<file path="config.mk">
export PLATFORM = asap7
export DESIGN_NAME = pc_unit
export DESIGN_NICKNAME = d
export VERILOG_FILES = /design/src/rtl/pc_pkg.sv /design/src/rtl/pc_ras.sv /design/src/rtl/pc_unit.sv
export SDC_FILE = /design/constraint.sdc
export NUM_CORES = 1
export LEC_CHECK = 0
export ABC_AREA = 1
export BUFFER_PORTS_ARGS = -buffer_cell BUFx2_ASAP7_75t_R
export CAP_MARGIN = 20
export CORE_UTILIZATION = 30
export CORNER = TC
export DETAILED_ROUTE_END_ITERATION = 8
export PLACE_DENSITY_LB_ADDON = 0.15
export RECOVER_POWER = 100
export SYNTH_ARGS = -nofsm -noshare
export SYNTH_HDL_FRONTEND = slang
export SYNTH_HIERARCHICAL = 1
export SYNTH_MINIMUM_KEEP_SIZE = 0
export SYNTH_SLANG_ARGS = --single-unit
</file>
<file path="constraint.sdc">
# times in ps, capacitances in fF
create_clock -name clk -period 790 [get_ports clk]
set_input_delay 237 -clock clk [delete_from_list [all_inputs] [get_ports clk]]
set_output_delay 237 -clock clk [all_outputs]
set_load 5 [all_outputs]
</file>
<file path="src/rtl/pc_pkg.sv">
// Shared definitions for the program-counter unit: next-PC select codes and default step.
package pc_pkg;

  localparam logic [2:0] SEL_SEQ    = 3'b000;
  localparam logic [2:0] SEL_JUMP   = 3'b001;
  localparam logic [2:0] SEL_BRANCH = 3'b010;
  localparam logic [2:0] SEL_CALL   = 3'b011;
  localparam logic [2:0] SEL_RET    = 3'b100;

  localparam int DEFAULT_STEP = 4;

endpackage

</file>
<file path="src/rtl/pc_ras.sv">
// Circular return-address stack; a push while full overwrites the oldest entry and pulses ovf.
// Latency 1 (state and ovf update on the edge); never stalls, the caller gates push/pop.
module pc_ras #(
  parameter int WIDTH     = 16,
  parameter int RAS_DEPTH = 4
) (
  input  logic             clk,
  input  logic             rst,
  input  logic             push,
  input  logic             pop,
  input  logic [WIDTH-1:0] push_data,
  output logic [WIDTH-1:0] top_data,
  output logic             empty,
  output logic             full,
  output logic             ovf
);

  localparam int PW = $clog2(RAS_DEPTH);
  localparam int CW = $clog2(RAS_DEPTH + 1);
  localparam logic [CW-1:0] CNT_MAX = CW'(RAS_DEPTH);

  logic [WIDTH-1:0] mem [RAS_DEPTH];
  logic [PW-1:0]    top;
  logic [PW-1:0]    top_inc;
  logic [CW-1:0]    count;

  assign top_inc  = top + PW'(1);
  assign top_data = mem[top];
  assign empty    = (count == '0);
  assign full     = (count == CNT_MAX);

  always_ff @(posedge clk) begin
    if (rst) begin
      top   <= '0;
      count <= '0;
      ovf   <= 1'b0;
    end else begin
      ovf <= push && full;
      if (push) begin
        // When full, top+1 lands on the oldest entry, so the count stays put.
        top <= top_inc;
        if (!full) count <= count + CW'(1);
      end else if (pop && !empty) begin
        top   <= top - PW'(1);
        count <= count - CW'(1);
      end
    end
  end

  // Entry contents need no reset; only the pointer and count define validity.
  always_ff @(posedge clk) begin
    if (push) mem[top_inc] <= push_data;
  end

endmodule

</file>
<file path="src/rtl/pc_unit.sv">
// Program counter with sequential/jump/branch/call/return modes and an internal RAS.
// Latency 1 (next PC on pc after the edge); en=0 stalls PC and RAS, no other backpressure.
module pc_unit
  import pc_pkg::*;
#(
  parameter int               WIDTH     = 16,
  parameter int               STEP      = DEFAULT_STEP,
  parameter int               RAS_DEPTH = 4,
  parameter logic [WIDTH-1:0] RESET_PC  = '0
) (
  input  logic             clk,
  input  logic             rst,
  input  logic             en,
  input  logic [2:0]       select,
  input  logic [WIDTH-1:0] jump_addr,
  output logic [WIDTH-1:0] pc,
  output logic             ras_empty,
  output logic             ras_full,
  output logic             err,
  output logic             ras_ovf
);

  localparam logic [WIDTH-1:0] STEP_W = WIDTH'(STEP);

  logic [WIDTH-1:0] seq;
  logic [WIDTH-1:0] branch_tgt;
  logic [WIDTH-1:0] pc_next;
  logic [WIDTH-1:0] top_data;
  logic             push;
  logic             pop;
  logic             err_next;

  assign seq        = pc + STEP_W;
  assign branch_tgt = seq + jump_addr;

  always_comb begin
    pc_next  = pc;
    push     = 1'b0;
    pop      = 1'b0;
    err_next = 1'b0;
    if (en) begin
      case (select)
        SEL_SEQ:    pc_next = seq;
        SEL_JUMP:   pc_next = jump_addr;
        SEL_BRANCH: pc_next = branch_tgt;
        SEL_CALL: begin
          pc_next = jump_addr;
          push    = 1'b1;
        end
        SEL_RET: begin
          // Return on an empty stack falls through to the next instruction.
          if (ras_empty) begin
            pc_next  = seq;
            err_next = 1'b1;
          end else begin
            pc_next = top_data;
            pop     = 1'b1;
          end
        end
        default: err_next = 1'b1;
      endcase
    end
  end

  always_ff @(posedge clk) begin
    if (rst) begin
      pc  <= RESET_PC;
      err <= 1'b0;
    end else begin
      pc  <= pc_next;
      err <= err_next;
    end
  end

  pc_ras #(
    .WIDTH     (WIDTH),
    .RAS_DEPTH (RAS_DEPTH)
  ) u_ras (
    .clk       (clk),
    .rst       (rst),
    .push      (push),
    .pop       (pop),
    .push_data (seq),
    .top_data  (top_data),
    .empty     (ras_empty),
    .full      (ras_full),
    .ovf       (ras_ovf)
  );

endmodule

</file>
* Word-level counts from Yosys, hierarchy flattened *
Memory sizes are Yosys's and may differ from the RTL's. A register that Yosys moved wholly into a read port is not among the register bits.
Cells that the tools add are included.
W data, S select, Z words.

storage, ports and cells
  memories = 1
  bits in writable memories = 64
  input bits = 22
  output and inout port bits = 20
  flip-flop bits (word level) = 23

memories
  name       depth  width  read ports  clocked after Yosys merged registers in  write ports  line          source
  u_ras.mem  4      16     1           1                                        1            pc_ras.sv:22  logic [WIDTH-1:0] mem [RAS_DEPTH];

operators by class
  mux-type cells = 18
  reductions and logical operators = 12
  eq/ne operators = 6
  bitwise gates (word level) = 1
  add/sub/neg operators = 6

operator list
  cell                     number
  $pmux W16 S4             1
  $add A16 B16 Y16         1
  $add A16 B3 Y16 const B  1
  $mux W16                 1
  $mux W3                  3
  $mux W1                  8
  $mux W2                  4
  $eq A3 B2 Y1 const B     2
  $eq A3 B3 Y1 const B     2
  $logic_not A3 Y1         2
  $reduce_and A2 Y1        2
  $reduce_bool A4 Y1       1
  $reduce_or A2 Y1         2
  $reduce_or A4 Y1         1
  $add A3 B1 Y3 const B    1
  $eq A3 B1 Y1 const B     1
  $sub A3 B1 Y3 const B    1
  $add A2 B1 Y2 const B    1
  $logic_and A1 B1 Y1      2
  $ne A2 B2 Y1 const B     1
  $pmux W1 S2              1
  $reduce_bool A2 Y1       1
  $sub A2 B1 Y2 const B    1
  $logic_not A1 Y1         1
  $not A1 Y1               1

* Longest topological paths before layout *
Gate-level depths: netlist of run 1.

  depth after elaboration = 9
  mapped depth = 16

* Hierarchy *
Netlist of run 1, hierarchy kept.

by module, submodules not included
  module   area an instance (um^2)  times used  seq. area each (um^2)  cells an instance
  pc_ras   46.189                   1           20.995                 348
  pc_unit  38.652                   1           4.957                  367

* Worst setup path before layout of run 1 *
OpenSTA, ideal clock, no wires.

  path kind = input to register
  start = input jump_addr[0]
  end = register pc[8]
  stages = 11
  path slack = 283.6 ps
  library setup time = 20.6 ps
  data arrival time = 485.8 ps
  required time = 769.4 ps
  cell sequence = INVx1 -> NOR2x1 -> FAx1 -> OA21x2 -> AOI21x1 -> NAND2x1 -> AOI21x1 -> AO21x1 -> AND2x2 -> OR3x1 -> AOI21x1

between the ends
  longest elaborated chain between the ends = 2

ends and longest elaborated chain
  element                 line           source
  start: declaration      pc_unit.sv:15  input logic [WIDTH-1:0] jump_addr,
  $add A16 B16 Y16        pc_unit.sv:34  assign branch_tgt = seq + jump_addr;
  $pmux W16 S4            pc_unit.sv:42  case (select)
  end signal: assignment  pc_unit.sv:70  pc <= pc_next;
  end: declaration        pc_unit.sv:16  output logic [WIDTH-1:0] pc,

No other way between the ends.
A chain may end at the register's enable or synchronous reset.

* Final worst setup path of run 1 *
  start = input select[0]
  end = memory u_ras.mem[2][9]

between the ends
  longest elaborated chain between the ends = 5

ends and longest elaborated chain
  element                        line           source
  start: declaration             pc_unit.sv:14  input logic [2:0] select,
  $eq A3 B2 Y1                   pc_unit.sv:42
  $mux W1                        pc_unit.sv:42
  $mux W1                        pc_unit.sv:41  if (en) begin
  via push                       pc_unit.sv:29  logic push;
  $mux W1                        pc_ras.sv:52   if (push) mem[top_inc] <= push_data;
  $mux W1 (not written as such)  pc_ras.sv:52
  end: declaration               pc_ras.sv:22

The timed path passes the listed nets, and every way through them passes these cells.

==> results.cfg, run 1 <==
[route]
drt_iter0_drc = 120
wl_per_cell_um = 2.23
viasPerCell = 6.88
vias = 5920
drc = 0
finalWirelength_mm = 1.92
first_pass_iters = 4
drt.antenna.violating_nets = 0

[placement]
port_buffers = 41
dp_hpwl_mm = 1.45
place_area_um2 = 88.6
place.gp.congestion = 0.561
pre_cts_ws_ps = 175

[logic_synthesis]
ys_types = 36
yosys_most_used_dff = DFFHQNx1
async_flop_share_pct = 0
ys_warn_count = 33
ys_ff_latch = 89
ys_seq_area_share_pct = 30.6
synth_area_um2 = 84.8
synth.avg_cell_area_um2 = 0.119
syn_inst = 715
syn-num-nets = 738

[layout]
diodes = 0
design_area_um2 = 90.3
drive_above_1_share_pct = 18.4
areaGrowthSynthToFinish_pct = 6.38
mostFrequentLayoutCell = AO21x1
final_cell_mix = AO21x1 (128), NOR2x1 (98), DFFHQNx1 (89)
nets = 757
fillers = 1326

[timing]
timing.clock.skew_ps = 5.72
finalCriticalPeriod_ps = 594
maxSlewHeadroom_pct = 2.13
max_freq_mhz = 1680
drv_slew = 0
setup_tns_ps = 0
report.final.setup_viol = 0
hold_violations = 0
finalCritPeriodShare_pct = 75.2
rsz0062_at_grt = false
setup_slack_ps = 196
tightest_slew_ps = 313

[worst_setup_path]
cp_slowest_cell = OR3x1
reg2reg_depth = 14
endpoint_kind = flop
max_stage_delay_ps = 120
crit_family = simple AND/OR/NAND/NOR gates
r2r-start = pc[2]
path_max_fanout = 32
path_buf_inv = 3
crit_arrival_ps = 646
cp_cell_sequence = BUFx2, INVx1, NOR2x1, AND3x1, INVx4, OR3x1, NAND2x1, OA21x2
crit_cells = 8
required_ps = 841
r2r_slack_ps = 273
reg2reg_to = pc[14]
worstSetupStartpointType = input pin
crit_type = input pin to flop

[power]
leakage_nw = 75.2
power.total_w = 0.000355
swShare_pct = 32.9
net-switching-power_w = 0.000117
clkPwrFrac_pct = 25.8
p_comb_share_pct = 26.1
p_per_area_mw_per_mm2 = 3930
seq_power_share_pct = 48.0
intPower_w = 0.000238
worst_ir_drop_vdd_uv = 1070

[clocking]
postCtsSetupBuffers = 0
cts_tree = done
cts_hold_buf = 0
cts_root_buffer = BUFx4
clk_latency_ps = 68
path_clk_slew_ps = 29
cts_resized = 0
clockBufferDepth = 2
cts_buffers = 9
cts.sinks = 89
htree_levels = 3

[floorplanning]
core_um2 = 276
start_util_pct = 30.8
fp.dieW_um = 18.8
rows = 61
die_y_um = 18.8
die-area_um2 = 354
num_io_pins = 42

[run]
drv_cap = 0

[grt]
grt_util_m3_pct = 13.1
m2_usage_pct = 15.7
grt_overflow = 0
track_usage_pct = 6.56
grt_pass1_vias = 5441
grt_use_m4_pct = 1.62
grt_busiest_layer = M2
grt_pass1_wl_mm = 2.96
grt_max_degree = 34

[min_path]
min_path_type = flop to flop
hold_end = u_ras/mem[2][0]
hold_depth = 2
hp-start = u_ras/mem[2][0]

[status]
status = complete, no violations
## state kept, by name (all words and copies together), names as in the netlist, named ones only
name,count
u_ras/mem,64
pc,16
u_ras/count,3
u_ras/top,2
err,1
u_ras/ovf,1
## worst reg2reg max path: cells and delay by family, from the launching register on
| kind | cells | stage delay [ps] |
|---|---|---|
| and+or+nand+nor | 9 | 306 |
| DFF | 1 | 102 |
| AOI/OAI and AO/OA | 3 | 43 |
| xor gates and xnor gates | 1 | 42 |
| buffers and inverters | 1 | 13 |
## cells in the mapped netlist (all sizes together) (6+ instances only)
library cell / number / area (µm²)
AND2: 18 / 1.57
AND3: 12 / 1.40
AO21: 128 / 11.2
AO32: 6 / 0.700
AOI21: 38 / 4.43
AOI211: 6 / 1.05
AOI22: 6 / 0.875
BUF: 35 / 2.96
DFFHQN: 89 / 26.0
INV: 78 / 3.53
NAND2: 87 / 7.96
NAND3: 6 / 0.962
NOR2: 99 / 8.89
OA21: 25 / 2.55
OA211: 8 / 0.933
OAI21: 31 / 3.62
OR3: 10 / 0.889
XOR2: 14 / 2.25
## cells by family after synthesis
kind of cell,after synthesis,synth area share [%]
xor+xnor,16,3.02
flops,89,30.6
fa+ha+maj,2,0.395
simple gates,237,26.4
compound gates,258,32.0
buf+inv,113,7.65
## how the worst max path moves through the flow
stage	from	endpoint	slack [ps]
finish	select[0]	u_ras/mem[2][9]	196
global route	select[0]	u_ras/mem[2][9]	179
CTS	select[0]	u_ras/mem[2][8]	251
detailed placement	select[0]	u_ras/mem[2][7]	175
global placement	select[0]	u_ras/mem[2][7]	182
floorplan	jump_addr[0]	pc[8]	284
## layout make-up
class	count	area [µm²]	share of cell area [%]
clock buffer	11	1.47	1.63
clock inverter	5	0.919	1.02
inverter	78	3.50	3.88
multi-input combinational	513	51.7	57.3
sequential	89	26.0	28.8
tap	122	3.56	3.94
timing repair buffer	43	3.16	3.51
## layer usage
metal | part of all wire (%) | wire length, µm | vias up
M7 | 0 | 0 | -
M6 | 0 | 0 | 0
M5 | 2.0 | 38 | 0
M4 | 4.7 | 91 | 28
M3 | 47 | 908 | 215
M2 | 46 | 877 | 3262
M1 | - | - | 2415
## through the flow
step,utilization [%],hold slack (ps),cells
2_1_floorplan,-,63.9,715
3_3_place_gp,32.1,65.7,845
3_5_place_dp,32.1,65.4,845
4_1_cts,33.0,65.4,861
5_1_grt,32.7,66.5,861
6_report,32.7,65.0,861
## power groups by stage
| stage | Sequential, W | Clock [W] | Combinational (W) |
|---|---|---|---|
| finish | 0.000170 | 0.0000917 | 0.0000927 |
| global route | 0.000172 | 0.0000979 | 0.0000980 |
| CTS | 0.000171 | 0.0000938 | 0.0000937 |
| detailed placement | 0.000176 | 0 | 0.0000934 |
| global placement | 0.000176 | 0 | 0.0000927 |
| floorplan | 0.000174 | 0 | 0.0000820 |
Note: power is estimated with default switching activity, not from simulation.
==> run 2: changes to the inputs <==
Settings changed: ABC_AREA 1 to 0.
Clock period 790 ps to 520 ps, I/O delays scaled along.
==> results.cfg, run 2 <==
[layout]
top_regs = u_ras/mem: 64 flops, pc: 16 flops, u_ras/count: 3 flops
nets = 820
largest_register_ffs = 64
fillers = 1590
design_area_um2 = 98.7
drive_above_1_share_pct = 28.9
final_cell_mix = AO21x1 (128), NOR2x1 (96), DFFHQNx1 (89)
mostFrequentLayoutCell = AO21x1
areaGrowthSynthToFinish_pct = 5.03
largest-register = u_ras/mem
diodes = 0

[clocking]
path_clk_slew_ps = 31
cts_tree = done
htree_levels = 3
cts_buffers = 9
cts.sinks = 89
cts_root_buffer = BUFx4
clockBufferDepth = 2
clk_latency_ps = 68
cts_hold_buf = 0
cts_resized = 0
postCtsSetupBuffers = 0

[worst_setup_path]
r2r-start = pc[3]
required_ps = 577
reg2reg_depth = 9
path_max_fanout = 11
worstSetupStartpointType = flop
reg2reg_to = pc[15]
crit_arrival_ps = 526
crit_type = flop to flop
r2r_slack_ps = 51
endpoint_kind = flop

[timing]
timing.clock.skew_ps = 5.85
setup_tns_ps = 0
rsz0062_at_grt = false
report.final.setup_viol = 0
max_freq_mhz = 2130
drv_slew = 48
maxSlewHeadroom_pct = -27.6
finalCritPeriodShare_pct = 90.3
hold_violations = 0
setup_slack_ps = 50.7
tightest_slew_ps = 408
finalCriticalPeriod_ps = 469

[logic_synthesis]
ys_top_cells_by_area = DFFHQNx1 (28%), AO21x1 (12%), NOR2x1 (8.9%)
synth-compound-area-share_pct = 31.2
yosys_most_used_dff = DFFHQNx1
ys_seq_area_share_pct = 27.6
synth_area_um2 = 94.0
synth_xor_area_share_pct = 6.86
yosys.area_share.simple_pct = 24.3
ys_warn_count = 33
ys_ff_latch = 89
synthAdderAreaFrac_pct = 0.357
ys_types = 48
synth.avg_cell_area_um2 = 0.121
synth_common_cells = AO21x1 (127), NOR2x1 (96), DFFHQNx1 (89), INVx1 (81), NAND2x1 (36)
yosysMostFrequentCell = AO21x1
syn_inst = 779
syn-num-nets = 802
synth.top_cell.area_share_pct = 27.6
synth_area_leader_cell = DFFHQNx1
synth_comb_area_leader = compound AO/OA/AOI/OAI gates
async_flop_share_pct = 0

[floorplanning]
fp.dieW_um = 19.7
die_y_um = 19.7
num_io_pins = 42
rows = 65
start_util_pct = 30.3
core_um2 = 310
die-area_um2 = 388

[power]
p_per_area_mw_per_mm2 = 5900
leakage_nw = 83.2
worst_ir_drop_vdd_uv = 1490

[min_path]
hp-start = pc[0]
min_path_type = flop to flop
hold_end = pc[0]
hold_depth = 2

[grt]
grt_pass1_wl_mm = 3.20
grt_max_degree = 48
track_usage_pct = 6.56
grt_pass1_vias = 6015
grt_overflow = 0

[route]
finalWirelength_mm = 2.08
dr_wl_m3_mm = 1.02
drc = 0
wl_per_cell_um = 2.23
viasPerCell = 7.14
drt_iter0_drc = 155
drt.antenna.violating_nets = 0
vias = 6651
wl_m2_um = 957
dr_wl_m4_um = 74
first_pass_iters = 6

[run]
drv_cap = 0

[placement]
dp_hpwl_mm = 1.49
pre_cts_ws_ps = 9.62
place_area_um2 = 97.3
port_buffers = 41
place.gp.congestion = 0.537

[status]
violations = max-slew violations
status = complete, but fails checks
## run 2: changes by cell type after synthesis, moves of 7 or more
cell     change
NAND2x1     -45
XNOR2x2     +32
AOI21x1     -27
OA211x2     +23
AND3x1      +21
AO221x1     +15
OAI21x1     -15
OR3x1       +13
BUFx2       +11
XOR2x2      -10
INVx1        +9
OR2x2        +7
## run 2: worst max-delay path by stage
stage / start / to / slack (ps) / cells after the start
final: pc[3] / pc[15] / 51 / 9
after global routing: flop / pc[4] / 34 / 7
after CTS: pc[3] / pc[15] / 58 / 9
after detailed placement: jump_addr[0] / pc[14] / 10 / 12
after global placement: jump_addr[0] / pc[14] / 12 / 12
after floorplan: jump_addr[0] / pc[14] / 52 / 11
## run 2: layer usage
layer  up-vias  global-route usage, %  part of all wire (%)
M7           -                      0                     0
M6           0                      0                     0
M5           0                  0.993                   1.2
M4          22                   1.58                   3.6
M3         196                   13.2                    49
M2        3730                   15.9                    46
M1        2703                      -                     -
## run 2: cell families (layout without fill, tap and decap cells)
| family | Yosys count | after routing |
|---|---|---|
| compound gates | 265 | 265 |
| buf+inv | 140 | 163 |
| xor+xnor | 40 | 40 |
| simple gates | 243 | 243 |
| fa+ha+maj | 2 | 2 |
| flops | 89 | 89 |
## run 2: cell type report
| cell class | count | area [µm²] | share of cell area, % |
|---|---|---|---|
| Sequential cell | 89 | 26.0 | 26.3 |
| Inverter | 85 | 3.76 | 3.81 |
| Tap cell | 130 | 3.79 | 3.84 |
| Timing Repair Buffer | 62 | 4.75 | 4.82 |
| Clock buffer | 12 | 1.53 | 1.55 |
| Clock inverter | 4 | 0.569 | 0.576 |
| Multi-Input combinational cell | 550 | 58.3 | 59.1 |
## run 2: where the power goes
part           switching (W)  total, W  internal (W)  leakage (nW)
clock network      0.0000780  0.000138     0.0000596          2.42
logic              0.0000861  0.000178     0.0000915          61.1
registers          0.0000244  0.000267      0.000243          19.7
## run 2: through the flow
step	instances	hold slack, ps	power [W]	utilization, %
CTS	932	67.0	0.000587	32.1
floorplan	779	64.4	0.000431	-
global route	932	69.1	0.000603	31.8
detailed placement	916	66.5	0.000455	31.4
finish	932	66.6	0.000582	31.8
global placement	916	68.4	0.000455	31.4
## run 2: critical path, cell delays in order, from the launching register on
cell	delay (ps)
DFFHQNx1	83
OR5x1	98
NOR2x1	41
XNOR2x2	46
AND2x2	24
OA211x2	36
AO21x1	36
OR3x1	41
NAND3x1	19
AO211x2	30
==> run 3: changes to the inputs <==
Settings changed: CELL_PAD_IN_SITES_DETAIL_PLACEMENT set to 1, CELL_PAD_IN_SITES_GLOBAL_PLACEMENT set to 1, CTS_CLUSTER_DIAMETER set to 8, SETUP_SLACK_MARGIN set to 5.0.
==> results.cfg, run 3 (synthesis gave the netlist of run 2 again) <==
[worst_setup_path]
crit_arrival_ps = 539
crit_type = input pin to flop
max_stage_delay_ps = 150
required_ps = 583
cp_cell_sequence = BUFx2, INVx1, AND2x2, AND3x1, AND3x1, NOR2x1, AO21x1
crit_top_cell = AND3x1
path_max_fanout = 32
cp_slowest_cell = AND3x1
path_buf_inv = 2
endpoint_kind = flop
worstSetupStartpointType = input pin
crit_family = simple AND/OR/NAND/NOR gates

[floorplanning]
die-area_um2 = 388
start_util_pct = 30.3
num_io_pins = 42
fp.dieW_um = 19.7
die_y_um = 19.7
rows = 65
core_um2 = 310

[power]
p_per_area_mw_per_mm2 = 5810
worst_ir_drop_vdd_uv = 1130
leakage_nw = 82.2

[route]
drc = 0
wl_per_cell_um = 2.43
dr_wl_m4_um = 99
drt_iter0_drc = 112
finalWirelength_mm = 2.26
viasPerCell = 7.26
first_pass_iters = 4
vias = 6748
dr_wl_m3_mm = 1.12
drt.antenna.violating_nets = 0
wl_m2_um = 995

[timing]
max_freq_mhz = 2100
tightest_slew_ps = 328
maxSlewHeadroom_pct = -2.51
finalCritPeriodShare_pct = 91.4
setup_slack_ps = 44.8
finalCriticalPeriod_ps = 475
setup_tns_ps = 0
hold_violations = 0
drv_slew = 38
timing.clock.skew_ps = 6.18
rsz0062_at_grt = false
whs_ps = 67.2
report.final.setup_viol = 0

[layout]
final_cell_mix = AO21x1 (128), NOR2x1 (96), DFFHQNx1 (89)
diodes = 0
final_util_pct = 31.7
drive_above_1_share_pct = 28.7
largest_register_ffs = 64
areaGrowthSynthToFinish_pct = 4.69
largest-register = u_ras/mem
top_regs = u_ras/mem: 64 flops, pc: 16 flops, u_ras/count: 3 flops
nets = 817
mostFrequentLayoutCell = AO21x1
fin_cells = 929

[run]
drv_cap = 0

[clocking]
htree_levels = 3
cts_root_buffer = BUFx4
cts_tree = done
cts_buffers = 9
cts_hold_buf = 0
path_clk_slew_ps = 31
clockBufferDepth = 2
clk_latency_ps = 70
cts_resized = 0
postCtsSetupBuffers = 0
cts.sinks = 89

[placement]
port_buffers = 41
place.gp.congestion = 0.545
dp_cells = 913
pre_cts_ws_ps = 6.60
dp_hpwl_mm = 1.67

[min_path]
min_path_type = flop to flop

[status]
violations = max-slew violations
status = complete, but fails checks

[grt]
grt_overflow = 0
grt_pass1_wl_mm = 3.45
track_usage_pct = 7.06
grt_pass1_vias = 6595
grt_max_degree = 38
-- run 3: where the power goes --
group / switching, W / leakage (nW) / internal, W
sequential: 0.0000246 / 19.7 / 0.000243
combinational: 0.0000882 / 60.5 / 0.0000907
clock: 0.0000849 / 2.03 / 0.0000407
total: 0.000198 / 82.2 / 0.000374
-- run 3: tightest hold or removal path: stages, from the launching register on --
cell and delay [ps]:
DFFHQNx1 58, NAND2x1 11, AND3x1 17
-- run 3: area by class of cell --
type                       count  area, µm²
fill                        1750        212
multi-input combinational    550       58.3
sequential                    89       26.0
timing repair buffer          59       4.43
tap                          130       3.79
inverter                      85       3.76
clock inverter                 7       1.18
clock buffer                   9      0.919
-- run 3: worst paths after layout --
kind              startpoint               to  slack [ps]  cells past startpoint
setup / recovery   select[2]  u_ras/mem[3][7]          45                      7
hold / removal         pc[0]            pc[0]          67                      2
setup reg to reg       pc[2]           pc[15]          56                     10
hold reg to reg        pc[0]            pc[0]          67                      2
-- run 3: through the flow --
stage	power, W	cell area (µm²)
after floorplan	0.000431	94.0
after global placement	0.000453	97.0
after detailed placement	0.000456	97.0
after CTS	0.000577	99.1
after global routing	0.000592	98.4
final	0.000572	98.4
-- run 3: metal layers --
metal / global-route usage, % / vias up / part of all wire, %
M3: 14.7 / 218 / 50
M5: 1.65 / 0 / 1.9
M4: 1.35 / 43 / 4.4
M7: 0 / - / 0
M6: 0 / 0 / 0
M1: - / 2697 / -
M2: 16.3 / 3790 / 44
